## src/rtl/ula_sched_pkg.sv

```systemverilog
// Shared types and constants for the ULA engine scheduler.
// Holds the FSM state encoding, the error codes reported to the HPS
// register bank and the opcode assignments of the image engines.
package ula_sched_pkg;

  typedef enum logic [2:0] {
    IDLE,
    CLEAR,
    RUN,
    FLUSH,
    ABORT
  } state_t;

  localparam logic [1:0] ERR_OK   = 2'b00;
  localparam logic [1:0] ERR_OP   = 2'b01;
  localparam logic [1:0] ERR_TOUT = 2'b10;

  localparam int OP_COPY    = 0;
  localparam int OP_NN_ZOOM = 1;
  localparam int OP_REPL    = 2;
  localparam int OP_AVG     = 3;

  // Width of an index selecting one of n items, never narrower than one bit.
  function automatic int sel_width(input int n);
    return (n > 1) ? $clog2(n) : 1;
  endfunction

endpackage

```

## src/rtl/ula_port_mux.sv

```systemverilog
// N-to-1 selector placing one engine onto the shared ROM/RAM ports.
// Purely combinational so the selected engine sees its ROM exactly as
// with a direct connection; when en is low every shared output is 0.
module ula_port_mux
  import ula_sched_pkg::*;
#(
  parameter int N_ENG  = 4,
  parameter int ADDR_W = 19,
  parameter int DATA_W = 8,
  parameter int SEL_W  = sel_width(N_ENG)
) (
  input  logic                    en,
  input  logic [SEL_W-1:0]        sel,
  input  logic [N_ENG*ADDR_W-1:0] eng_rom_addr,
  input  logic [N_ENG*ADDR_W-1:0] eng_ram_wraddr,
  input  logic [N_ENG*DATA_W-1:0] eng_ram_data,
  input  logic [N_ENG-1:0]        eng_ram_wren,
  output logic [ADDR_W-1:0]       rom_addr,
  output logic [ADDR_W-1:0]       ram_wraddr,
  output logic [DATA_W-1:0]       ram_data,
  output logic                    ram_wren
);

  // Route the selected engine's bus slices, or drive zeros when gated off.
  always_comb begin
    rom_addr   = '0;
    ram_wraddr = '0;
    ram_data   = '0;
    ram_wren   = 1'b0;
    for (int i = 0; i < N_ENG; i++) begin
      if (en && (sel == SEL_W'(i))) begin
        rom_addr   = eng_rom_addr[i*ADDR_W +: ADDR_W];
        ram_wraddr = eng_ram_wraddr[i*ADDR_W +: ADDR_W];
        ram_data   = eng_ram_data[i*DATA_W +: DATA_W];
        ram_wren   = eng_ram_wren[i];
      end
    end
  end

endmodule

```

## src/rtl/ula_scheduler.sv

```systemverilog
// Scheduler for the ULA image engines sharing one ROM read port and one
// RAM write port. Accepts a command, holds the chosen engine in reset for
// CLR_CYC cycles, runs it with the shared ports muxed onto it, then parks
// it again and reports done or an error code.
// Optional: define ULA_SCHED_WRCOUNT_EN to count RAM write beats per run
// on wr_count; otherwise wr_count is tied to 0.
module ula_scheduler
  import ula_sched_pkg::*;
#(
  parameter int N_ENG   = 4,
  parameter int OP_W    = 3,
  parameter int ADDR_W  = 19,
  parameter int DATA_W  = 8,
  parameter int CLR_CYC = 2,
  parameter int TIMEOUT = 1048576
) (
  input  logic                    clk,
  input  logic                    reset,
  input  logic                    cmd_valid,
  input  logic [OP_W-1:0]         cmd_op,
  output logic                    cmd_ready,
  output logic                    busy,
  output logic                    done,
  output logic [1:0]              error,
  output logic [N_ENG-1:0]        eng_rst_n,
  input  logic [N_ENG-1:0]        eng_done,
  input  logic [N_ENG*ADDR_W-1:0] eng_rom_addr,
  input  logic [N_ENG*ADDR_W-1:0] eng_ram_wraddr,
  input  logic [N_ENG*DATA_W-1:0] eng_ram_data,
  input  logic [N_ENG-1:0]        eng_ram_wren,
  output logic [ADDR_W-1:0]       rom_addr,
  output logic [ADDR_W-1:0]       ram_wraddr,
  output logic [DATA_W-1:0]       ram_data,
  output logic                    ram_wren,
  output logic [ADDR_W-1:0]       wr_count
);

  localparam int SEL_W  = sel_width(N_ENG);
  localparam int CLR_W  = $clog2(CLR_CYC + 1);
  localparam int TOUT_W = $clog2(TIMEOUT + 1);

  localparam logic [CLR_W-1:0]  CLR_LOAD  = CLR_W'(CLR_CYC);
  localparam logic [CLR_W-1:0]  CLR_LAST  = CLR_W'(1);
  localparam logic [TOUT_W-1:0] TOUT_LAST = TOUT_W'(TIMEOUT - 1);
  localparam logic [OP_W:0]     OP_LIMIT  = (OP_W + 1)'(N_ENG);

  state_t            state;
  state_t            state_nxt;
  logic [SEL_W-1:0]  sel;
  logic [CLR_W-1:0]  clr_cnt;
  logic [TOUT_W-1:0] tout_cnt;
  logic              accept;
  logic              op_ok;
  logic              mux_en;
  logic              sel_done;
  logic [N_ENG-1:0]  sel_mask;

  assign accept = cmd_valid && cmd_ready;
  assign op_ok  = ({1'b0, cmd_op} < OP_LIMIT);

  // One-hot mask of the selected engine and its done flag.
  always_comb begin
    sel_mask = '0;
    sel_done = 1'b0;
    for (int i = 0; i < N_ENG; i++) begin
      if (sel == SEL_W'(i)) begin
        sel_mask[i] = 1'b1;
        sel_done    = eng_done[i];
      end
    end
  end

  // State register; reset abandons any run and returns to IDLE at once.
  always_ff @(posedge clk or negedge reset) begin
    if (!reset) begin
      state <= IDLE;
    end else begin
      state <= state_nxt;
    end
  end

  // Next-state and Moore outputs; engines stay in reset except during RUN.
  always_comb begin
    state_nxt = state;
    cmd_ready = 1'b0;
    busy      = 1'b0;
    done      = 1'b0;
    mux_en    = 1'b0;
    eng_rst_n = '0;
    case (state)
      IDLE: begin
        cmd_ready = 1'b1;
        if (cmd_valid && op_ok) begin
          state_nxt = CLEAR;
        end
      end
      CLEAR: begin
        busy = 1'b1;
        if (clr_cnt <= CLR_LAST) begin
          state_nxt = RUN;
        end
      end
      RUN: begin
        busy      = 1'b1;
        mux_en    = 1'b1;
        eng_rst_n = sel_mask;
        if (sel_done) begin
          state_nxt = FLUSH;
        end else if (tout_cnt == TOUT_LAST) begin
          state_nxt = ABORT;
        end
      end
      FLUSH: begin
        busy      = 1'b1;
        done      = 1'b1;
        state_nxt = IDLE;
      end
      ABORT: begin
        busy      = 1'b1;
        state_nxt = IDLE;
      end
      default: begin
        state_nxt = IDLE;
      end
    endcase
  end

  // Latch the engine select only when a legal command is accepted.
  always_ff @(posedge clk or negedge reset) begin
    if (!reset) begin
      sel <= '0;
    end else if (accept && op_ok) begin
      sel <= SEL_W'(cmd_op);
    end
  end

  // Sticky error: cleared by a good command, set by a bad opcode or timeout.
  always_ff @(posedge clk or negedge reset) begin
    if (!reset) begin
      error <= ERR_OK;
    end else if (accept) begin
      error <= op_ok ? ERR_OK : ERR_OP;
    end else if (state == RUN && state_nxt == ABORT) begin
      error <= ERR_TOUT;
    end
  end

  // Count the engine's reset hold time down, stopping at 1.
  always_ff @(posedge clk or negedge reset) begin
    if (!reset) begin
      clr_cnt <= '0;
    end else if (accept && op_ok) begin
      clr_cnt <= CLR_LOAD;
    end else if (state == CLEAR && clr_cnt > CLR_LAST) begin
      clr_cnt <= clr_cnt - 1'b1;
    end
  end

  // Timeout counter: zeroed on entry to RUN, saturates at the abort point.
  always_ff @(posedge clk or negedge reset) begin
    if (!reset) begin
      tout_cnt <= '0;
    end else if (state == CLEAR && state_nxt == RUN) begin
      tout_cnt <= '0;
    end else if (state == RUN && state_nxt == RUN && tout_cnt < TOUT_LAST) begin
      tout_cnt <= tout_cnt + 1'b1;
    end
  end

  ula_port_mux #(
    .N_ENG (N_ENG),
    .ADDR_W(ADDR_W),
    .DATA_W(DATA_W),
    .SEL_W (SEL_W)
  ) u_port_mux (
    .en            (mux_en),
    .sel           (sel),
    .eng_rom_addr  (eng_rom_addr),
    .eng_ram_wraddr(eng_ram_wraddr),
    .eng_ram_data  (eng_ram_data),
    .eng_ram_wren  (eng_ram_wren),
    .rom_addr      (rom_addr),
    .ram_wraddr    (ram_wraddr),
    .ram_data      (ram_data),
    .ram_wren      (ram_wren)
  );

`ifdef ULA_SCHED_WRCOUNT_EN
  // Count RAM write beats of the current run, holding after it ends.
  always_ff @(posedge clk or negedge reset) begin
    if (!reset) begin
      wr_count <= '0;
    end else if (accept) begin
      wr_count <= '0;
    end else if (state == RUN && ram_wren && wr_count != '1) begin
      wr_count <= wr_count + 1'b1;
    end
  end
`else
  assign wr_count = '0;
`endif

endmodule

```

## config.mk

```make
export PLATFORM = ihp-sg13g2
export DESIGN_NAME = ula_scheduler
export DESIGN_NICKNAME = d
export VERILOG_FILES = /design/src/rtl/ula_sched_pkg.sv /design/src/rtl/ula_port_mux.sv /design/src/rtl/ula_scheduler.sv
export SDC_FILE = /design/constraint.sdc
export NUM_CORES = 1
export LEC_CHECK = 0
export ABC_AREA = 0
export BUFFER_PORTS_ARGS = -buffer_cell sg13g2_buf_4
export CORE_MARGIN = 30
export CORE_UTILIZATION = 44
export CTS_BUF_LIST = sg13g2_buf_4
export DETAILED_ROUTE_END_ITERATION = 16
export PLACE_DENSITY_LB_ADDON = 0.3
export SYNTH_ARGS = -nofsm -noshare
export SYNTH_HDL_FRONTEND = slang
export SYNTH_SLANG_ARGS = --single-unit
```

## constraint.sdc

```tcl
create_clock -name clk -period 2.9 [get_ports clk]
set_clock_uncertainty 0.05 [all_clocks]
set_input_delay 0.435 -clock clk [delete_from_list [all_inputs] [get_ports clk]]
set_output_delay 0.435 -clock clk [all_outputs]
set_load 0.01 [all_outputs]
```

# Yosys cells after proc, flatten, opt, wreduce, memory -nomap -nowiden

Cells that the tools add are included.

$mul: 0
Divide/modulo/power cells: 0
Reductions and logical operators: 18
Magnitude comparators: 4
Multiplexer cells: 41
$add $sub $neg: 2
Eq/ne operators: 10
Shift-type cells: 0
Bitwise logic cells: 0

Operators by type and width:

| kind                  | number |
|---|---|
| $mux 19               | 8 |
| $mux 21               | 2 |
| $mux 8                | 4 |
| $add 21x1->21 const B | 1 |
| $eq 21x20->1 const B  | 1 |
| $lt 21x20->1 const B  | 1 |
| $mux 1                | 17 |
| $logic_and 1x1->1     | 12 |
| $mux 3                | 4 |
| $eq 3x2->1 const B    | 3 |
| $pmux 3 s3            | 1 |
| $mux 2                | 4 |
| $eq 3x3->1 const B    | 2 |
| $reduce_bool 2->1     | 3 |
| $eq 2x2->1 const B    | 2 |
| $mux 4                | 1 |
| $reduce_or 4->1       | 1 |
| $eq 3x1->1 const B    | 1 |
| $logic_not 3->1       | 1 |
| $lt 3x3->1 const B    | 1 |
| $eq 2x1->1 const B    | 1 |
| $gt 2x1->1 const B    | 1 |
| $le 2x1->1 const B    | 1 |
| $logic_not 2->1       | 1 |
| $sub 2x1->2 const B   | 1 |

Input bits: 198
Memories kept: 0
Memory bits (read-only): 0
Output and inout port bits: 75
Memory bits (writable): 0
Logic and storage cells: 80
Bits in registers: 30
Latch bits: 0

# Depth between registers and ports, before layout

Gate-level depths: netlist of run 1.

Depth after elaboration: 12
Gate-level depth with buffers: 9

# Cells and area by module

A second synthesis of run 1 with hierarchy kept.

Cells, all modules: 306
Area total of the unflattened synthesis: 5642.8 um2

Modules (own cells, without submodules):

| module        | cells each | times used | sequential area each (um2) | area an instance (um2) |
|---|---|---|---|---|
| ula_scheduler | 195        | 1          | 1469.7                     | 3050.0 |
| ula_port_mux  | 111        | 1          | 0.0                        | 2592.8 |

# Least setup slack after synthesis of run 1

OpenSTA, ideal clock, no wires.

Path type: reg-to-output
From: reg state[1]
To: out ram_data[0]
Required time: 2.415 ns
Cell stages (with the launch flop): 10
Path buffers: 4
Setup slack: 1.301 ns
Arrival: 1.114 ns
Path through: dfrbpq_1 nor2b_2 and2_2 buf_8 and3_1 buf_1 buf_2 buf_2 a22oi_1 nand2_1

Cells in the longest elaborated chain, start to end: 7
Elaborated cells between the ends (all ways): 10

RTL lines:

| element                | line                | RTL |
|---|---|---|
| start, declared        | ula_scheduler.sv:47 | `state_t state;` |
| start signal, assigned | ula_scheduler.sv:78 | `state <= state_nxt;` |
| $eq 3x2->1 (*)         | ula_scheduler.sv:90 | `case (state)` |
| $mux 1 (*)             | ula_scheduler.sv:90 |  |
| $logic_and 1x1->1      | ula_port_mux.sv:31  | `if (en && (sel == SEL_W'(i))) begin` |
| $mux 8 (3 in series)   | ula_port_mux.sv:31  |  |
| $mux 8 (*)             | ula_port_mux.sv:31  |  |
| end, declared          | ula_scheduler.sv:33 | `output logic [DATA_W-1:0] ram_data,` |

Every way passes the cells marked *; elsewhere a longest branch is shown, timed or not.

# Worst setup path after layout of run 1

From: reg state[1]
To: out rom_addr[13]

Cells in the longest elaborated chain, start to end: 7
Elaborated cells between the ends (all ways): 10

RTL lines:

| element               | line                | RTL |
|---|---|---|
| $eq 3x2->1 (*)        | ula_scheduler.sv:90 |  |
| $mux 1 (*)            | ula_scheduler.sv:90 |  |
| $logic_and 1x1->1     | ula_port_mux.sv:31  |  |
| $mux 19 (3 in series) | ula_port_mux.sv:31  |  |
| $mux 19 (*)           | ula_port_mux.sv:31  |  |
| end, declared         | ula_scheduler.sv:31 | `output logic [ADDR_W-1:0] rom_addr,` |

Marked as above.

==> results of run 1 <==
==> worst min path at each step <==
stage          slack (ns)         start  cells past startpoint           end
6_report             0.24  tout_cnt[20]                      1  tout_cnt[20]
2_1_floorplan        0.21  tout_cnt[20]                      1  tout_cnt[20]
3_5_place_dp         0.23  tout_cnt[20]                      1  tout_cnt[20]
5_1_grt              0.25  tout_cnt[20]                      1  tout_cnt[20]
4_1_cts              0.24  tout_cnt[20]                      1  tout_cnt[20]
3_3_place_gp         0.22  tout_cnt[20]                      1  tout_cnt[20]
==> worst max-delay path: stages (launching register included) <==
cell	delay, ns
dfrbpq_1	0.23
nor2b_2	0.16
nand2_1	0.11
nor3_1	0.37
buf_1	0.26
buf_1	0.22
a22oi_1	0.11
nand2_1	0.07
buf_4	0.11
==> layer usage <==
layer | wire [µm] | track usage [%] | up-vias | share of wire (%)
Metal3 | 13500 | 22.6 | 210 | 50
Metal4 | 1650 | 0.992 | 4 | 6.1
Metal1 | - | - | 1853 | -
Metal5 | 15 | 0 | - | 0.056
Metal2 | 11700 | 30.9 | 1862 | 44
==> cells by family after synthesis <==
group / count (synthesis)
AND/OR/NAND/NOR: 135
AO/OA/AOI/OAI: 123
buffers and inverters: 56
flip-flops: 30
multiplexers: 7
XOR/XNOR: 5
other: 1
==> layout by cell type, fill, tap and decap left out, types with 10 or more instances in the layout <==
| master | synthesis | layout |
|---|---|---|
| a21oi_1 | 12 | 12 |
| a22oi_1 | 96 | 96 |
| buf_1 | 37 | 35 |
| buf_4 | 1 | 262 |
| dfrbpq_1 | 30 | 30 |
| nand2_1 | 59 | 59 |
| nand3_1 | 11 | 11 |
| nor2_1 | 10 | 10 |
| o21ai_1 | 14 | 14 |
| tielo | 1 | 19 |
==> report_power, final <==
group | switching, W | total (W) | internal [W]
clock | 0.000100 | 0.000216 | 0.000115
sequential | 0.0000431 | 0.000690 | 0.000647
combinational | 0.000570 | 0.00116 | 0.000588
==> synth_stat cells (all sizes together) <==
library cell   n  area (µm²)
a22oi         96        1040
mux2           7         127
nand4          7        76.2
nand3b         3        38.1
a21o           1        12.7
nor2b          6        58.1
o21ai         14         127
inv            8        45.4
or2            1        9.07
nand3         11        99.8
a21oi         12         109
dfrbpq        30        1470
xnor2          2        29.0
and4           5        72.6
nor2          10        72.6
nor3           8        72.6
and2          11         103
tielo          1        7.26
xor2           3        43.5
and3           5        63.5
buf           48         417
or3            5        63.5
nand2         59         428
nand2b         4        36.3
==> cell type report <==
type	count	area, µm²
Timing Repair Buffer	288	3930
Multi-Input combinational cell	270	2690
Fill cell	427	2030
Sequential cell	30	1470
Tie cell	19	138
Clock buffer	9	131
Inverter	8	45.4
Clock inverter	2	10.9
==> state kept, by name, indices dropped and copies added, names as in the netlist <==
| register | cells |
|---|---|
| state | 3 |
| error | 2 |
| tout_cnt | 21 |
| sel | 2 |
| clr_cnt | 2 |
==> per-stage QoR <==
stage                     instances  power (W)
after floorplan                 375    0.00118
after detailed placement        615    0.00184
final                           626    0.00206
after CTS                       626    0.00206
after global routing            626    0.00217
after global placement          615    0.00181
==> impl_metrics.ini, run 1 <==
[global_routing]
grt_pass1_vias = 3639
grt_max_degree = 9
grt_use_total_pct = 13.4
grt_pass1_wl_mm = 36.1
antenna_found_initial = 0
grt-ovfl-total = 0

[setup_path]
worstPathArrival_ns = 1.86
critPathLaunch = state[1]
crit_fanout = 8
timing.rr.start = sel[1]
required_ns = 2.41
criticalPathCategory = flip-flop to output port
rr_worst_depth = 6
reg2reg_slack_ns = 1.38
crit_end = rom_addr[13]
reg2reg_to = tout_cnt[6]
critPathCaptureType = output port
start_kind = flip-flop

[min_path]
hold_class = flip-flop to flip-flop

[final_layout]
syn_to_final_growth_pct = 81.7
stdcell_area_um2 = 8410
postLayoutCoreUtil_pct = 80.6
final_nets = 824
antenna_cells = 0
drive_gt1_share_pct = 42.5

[power_and_ir_drop]
p_leak_nw = 217
ir_drop_uv = 4340
p_per_area_nw_per_um2 = 245

[floorplanning]
design.core.area_um2 = 10400
pin_count = 273
dieArea_um2 = 26400
nWellTaps = 0
rows = 27
die_w_um = 163
die_h_um = 163
start_util_pct = 44.3

[yosys]
synth_area_um2 = 4630
yosys_warnings = 1
synth-xor-area-share_pct = 1.57
avgSynthCellArea_um2 = 13.0
yosys.area_share.simple_pct = 25.8
synth-seq-cells = 30
muxShareOfSynthArea_pct = 2.75
synth-compound-area-share_pct = 27.9
synth-seq-area-share_pct = 31.8
yosysUniqueCellTypes = 30
synth_comb_area_leader = compound AO/OA/AOI/OAI gates
synthCells = 357

[detailed_routing]
antenna_left = 0
post_drt_via_cell_ratio = 6.28
drtIter0Drc = 347
post_drt_wl_per_cell_um = 43.0
drc_errors = 0
drt-pass1-iter-count = 4
vias = 3929
postRouteWirelength_mm = 26.9

[sta]
tightest_slew_ns = 0.436
final.setup.worst_slack_ns = 0.555
slew_headroom_pct = 82.6
fin_crit_ns = 2.34
fmax_ghz = 0.427
fin_crit_sh_pct = 80.8
drv_fanout = 0
holdWs_ns = 0.240
slew_viol_final = 0
final_hold_viol_count = 0
finalSetupViolCount = 0
setup_tns_ns = 0
rsz0062_at_grt = false

[clock_tree]
clock_latency_ns = 0.22
cts_tree = done
post_cts.repair.setup_buffers = 0
htree_levels = 3
postCtsResizedCells = 0
ctsRootBufferMaster = buf_4
clk_pin_slew_ns = 0.04
cts_hold_buf = 0
clock_path_buffers = 2
clock_sinks = 30
cts-buffers-inserted = 9

[place]
dp_slack_ns = 0.818
io_buffers = 253
place.gp.congestion = 0.776
placed_area_um2 = 8270
dpl.hpwl_mm = 24.6

[job]
maxCapViolations = 0

[run_status]
status = completed
No activity file was read; power rests on OpenSTA's default activity.
==> run 2, diff against run 1 <==
CORE_UTILIZATION = 37   (was 44)
clock period = 1.9 ns   (was 2.9 ns; I/O delays follow)
==> impl_metrics.ini, run 2 (synthesis gave the netlist of run 1 again) <==
[run_status]
status = completed

[place]
io_buffers = 253
dp.cells = 629
dpl.hpwl_mm = 23.7
place.gp.congestion = 0.758

[final_layout]
most-common-layout-cells = buf_4, a22oi_1, nand2_1
final_cell_count_no_fill = 644
postLayoutCoreUtil_pct = 70.4
final_nets = 842
syn_to_final_growth_pct = 85.7
largest_register = tout_cnt
fillerInstances = 601
layout_commonest_cell = buf_4
reg_top3 = tout_cnt (21), state (3)
antenna_cells = 0
drive_gt1_share_pct = 43.8
largest_reg_flops = 21

[sta]
slew_viol_final = 0
fin_crit_ns = 1.80
drv_fanout = 0
fin_crit_sh_pct = 94.9
rsz0062_at_grt = false
fmax_ghz = 0.554
holdWs_ns = 0.170
finalSetupViolCount = 0
setup_tns_ns = 0
slew_headroom_pct = 86.5
final_hold_viol_count = 0
tightest_slew_ns = 0.338

[setup_path]
criticalPathCategory = flip-flop to output port
worstPathArrival_ns = 1.47
rr_worst_depth = 8
critPathCaptureType = output port
crit_fanout = 8
crit_end = ram_wraddr[12]
critPathLaunch = state[1]
reg2reg_to = tout_cnt[15]
required_ns = 1.56
reg2reg_slack_ns = 0.31
start_kind = flip-flop
timing.rr.start = state[1]

[global_routing]
antenna_found_initial = 0
grt_pass1_vias = 3689
grt_use_total_pct = 11.4
grt-ovfl-total = 0
grt_pass1_wl_mm = 34.7
grt_max_degree = 9

[detailed_routing]
post_drt_wl_per_cell_um = 40.2
post_drt_via_cell_ratio = 6.05
drt-pass1-iter-count = 4
drc_errors = 0
vias = 3893
route.layer.metal2.wl_mm = 11.8
wl_metal3_mm = 12.9
postRouteWirelength_mm = 25.9
drtIter0Drc = 330
wl_metal4_mm = 1.15
antenna_left = 0

[floorplanning]
die_h_um = 172
rows = 29
nWellTaps = 0
pin_count = 273
design.core.area_um2 = 12200
die_w_um = 172
dieArea_um2 = 29500
start_util_pct = 37.9

[clock_tree]
clock_path_buffers = 2
clock_sinks = 30
clock_latency_ns = 0.22
cts_tree = done
clk_pin_slew_ns = 0.04
ctsRootBufferMaster = buf_4
cts-buffers-inserted = 9
cts_hold_buf = 0
htree_levels = 3

[power_and_ir_drop]
p_per_area_nw_per_um2 = 371
ir_drop_uv = 6410
power_w = 0.00318
p_leak_nw = 309

[min_path]
worstHoldPathCells = 2
hold_class = input pin to flip-flop

[job]
maxCapViolations = 0
==> run 2: cell count changes in the layout (fill, tap and decap cells not counted) <==
cell / previous run / this run
nor3_1: 8 / 7
buf_1: 35 / 40
buf_4: 262 / 263
buf_8: 0 / 1
buf_2: 0 / 11
nor3_2: 0 / 1
dfrbpq_1: 30 / 29
and3_2: 0 / 1
and3_1: 5 / 4
dfrbpq_2: 0 / 1
==> run 2: area by class of cell <==
type	count	area, µm²	area share [%]
Timing Repair Buffer	306	4100	47.7
Multi-Input combinational cell	270	2690	31.4
Sequential cell	30	1470	17.1
Tie cell	19	138	1.61
Clock inverter	2	10.9	0.127
Inverter	8	45.4	0.528
Clock buffer	9	131	1.52
==> run 2: per-stage QoR <==
step                      setup slack, ns  cell area (µm²)
after floorplan                     0.451             4760
after CTS                         0.00191             8550
after global routing              0.00391             8590
after detailed placement            0.177             8390
final                              0.0963             8590
after global placement              0.282             8390
==> run 2: how the worst min path moves through the flow <==
| stage | endpoint | slack, ns | start |
|---|---|---|---|
| 2_1_floorplan | tout_cnt[20] | 0.21 | tout_cnt[20] |
| 3_3_place_gp | tout_cnt[20] | 0.22 | tout_cnt[20] |
| 3_5_place_dp | tout_cnt[20] | 0.23 | tout_cnt[20] |
| 4_1_cts | error[1] | 0.16 | cmd_valid |
| 5_1_grt | error[1] | 0.15 | cmd_valid |
| 6_report | error[1] | 0.17 | cmd_valid |
==> run 2: what timing repair did <==
action,4_1_cts,5_1_grt
setup endpoints to repair,20,44
resized for setup,5,6
pin swaps,0,1
setup buffers,0,4
==> run 2: where the power goes <==
part	internal, W	total, W	switching (W)
combinational	0.000944	0.00180	0.000857
sequential	0.000989	0.00106	0.0000733
clock	0.000176	0.000321	0.000145
total	0.00211	0.00318	0.00108
==> run 2: critical path, stage by stage, from the launching register on <==
cell,delay [ns]
dfrbpq_2,0.21
nor2b_2,0.14
nand2_1,0.12
nor3_2,0.14
buf_2,0.16
buf_1,0.20
a22oi_1,0.13
nand2_1,0.06
buf_4,0.10
==> run 2: per-layer routing <==
layer / global-route usage (%) / part of all wire (%) / vias to the layer above
Metal3: 19.2 / 50 / 144
Metal4: 0.477 / 4.4 / 2
Metal2: 26.9 / 46 / 1859
Metal5: 0.121 / 0.31 / -
Metal1: - / - / 1888
==> run 3, diff against run 2 <==
PLACE_DENSITY = 0.86   (was unset)
PLACE_DENSITY_LB_ADDON = unset   (was 0.3)
==> impl_metrics.ini, run 3 (synthesis gave the netlist of run 1 again) <==
[run_status]
status = completed

[final_layout]
reg_top3 = tout_cnt (21), state (3)
syn_to_final_growth_pct = 87.8
final_nets = 842
fillerInstances = 583
drive_gt1_share_pct = 44.7
most-common-layout-cells = buf_4, a22oi_1, nand2_1
largest_reg_flops = 21
largest_register = tout_cnt
seq_area_um2 = 1470
layout_commonest_cell = buf_4
stdcell_area_um2 = 8690
antenna_cells = 0
multi_input_area_um2 = 2710

[detailed_routing]
drc_errors = 0
wl_metal4_mm = 1.13
vias = 3879
wl_metal3_mm = 11.8
drtIter0Drc = 249
post_drt_via_cell_ratio = 6.02
antenna_left = 0
drt-pass1-iter-count = 5
post_drt_wl_per_cell_um = 38.0
postRouteWirelength_mm = 24.5
top_layer = Metal4
route.layer.metal2.wl_mm = 11.6

[sta]
fmax_ghz = 0.549
finalSetupViolCount = 0
rsz0062_at_grt = false
tightest_slew_ns = 0.383
fin_crit_sh_pct = 95.8
final_hold_viol_count = 0
slew_headroom_pct = 84.7
final.setup.worst_slack_ns = 0.0793
setup_tns_ns = 0
drv_fanout = 0
holdWs_ns = 0.166
slew_viol_final = 0
fin_crit_ns = 1.82

[global_routing]
antenna_found_initial = 0
grt_pass1_vias = 3677
grt_pass1_wl_mm = 32.3
grt_max_degree = 9
grt-ovfl-total = 0
grt_use_total_pct = 10.6

[clock_tree]
cts_hold_buf = 0
ctsRootBufferMaster = buf_4
htree_levels = 3
clock_sinks = 30
clock_path_buffers = 2
clk_pin_slew_ns = 0.04
cts-buffers-inserted = 9
cts_tree = done
clock_latency_ns = 0.22

[power_and_ir_drop]
p_leak_nw = 310
p_per_area_nw_per_um2 = 373
ir_drop_uv = 5150
power_w = 0.00324

[floorplanning]
pin_count = 273
design.core.area_um2 = 12200
dieArea_um2 = 29500
rows = 29
nWellTaps = 0
start_util_pct = 37.9
die_w_um = 172
die_h_um = 172

[setup_path]
slowest_delay_ns = 0.23
crit_family = simple AND/OR/NAND/NOR gates
worstPathArrival_ns = 1.49
cpMostUsedCell = buf_4
required_ns = 1.56
critPathSlowestCell = dfrbpq_1
critPathCaptureType = output port
path_cells = nor2b_2 > and2_2 > and3_2 > buf_4 > buf_2 > a22oi_1 > nand2_1 > buf_4
criticalPathCategory = flip-flop to output port
rr_worst_depth = 8
start_kind = flip-flop
crit_cells = 8
cp_num_buf_inv = 3
crit_fanout = 8

[place]
placed_area_um2 = 8470
io_buffers = 253
dp_slack_ns = 0.208
dpl.hpwl_mm = 22.3
place.gp.congestion = 0.728

[min_path]
worstHoldPathCells = 2
hold_class = input pin to flip-flop

[job]
maxCapViolations = 0
## run 3: cell count changes in the layout (fill, tap and decap cells not counted), moves of 4 or more
cell	before	now
buf_4	263	267
buf_1	40	36
buf_8	1	5
buf_2	11	7
## run 3: path summary, 6_finish.rpt
check,slack (ns),endpoint,from
max,0.08,ram_wraddr[4],state[1]
min,0.17,error[1],cmd_valid
max reg2reg,0.28,tout_cnt[15],state[1]
min reg2reg,0.24,error[1],error[1]
max in group asynchronous,1.29,tout_cnt[12],reset
min in group asynchronous,0.21,state[1],reset
## run 3: area by class of cell
cell class	instances	share of cell area, %
Tie cell	19	1.59
Sequential cell	30	16.9
Clock inverter	2	0.125
Timing Repair Buffer	306	48.2
Inverter	8	0.522
Multi-Input combinational cell	270	31.1
Clock buffer	9	1.50
## run 3: routing by layer
| layer | up-vias | track usage, % |
|---|---|---|
| Metal4 | 0 | 0.784 |
| Metal3 | 144 | 17.4 |
| Metal5 | - | 0 |
| Metal2 | 1847 | 25.1 |
| Metal1 | 1888 | - |
## run 3: power by group
group	switching (W)	internal (W)	total, W
clock	0.000152	0.000176	0.000328
combinational	0.000874	0.000981	0.00186
sequential	0.0000687	0.000987	0.00106
total	0.00110	0.00214	0.00324
## run 3: timing repair
action,4_1_cts,5_1_grt
setup buffers,0,6
pin swaps,0,2
setup endpoints to repair,24,45
resized for setup,4,7
## run 3: through the flow
stage | cells | utilization, %
global route | 644 | 71.2
floorplan | 375 | -
global placement | 627 | 69.4
CTS | 638 | 70.5
finish | 644 | 71.2
detailed placement | 627 | 69.4
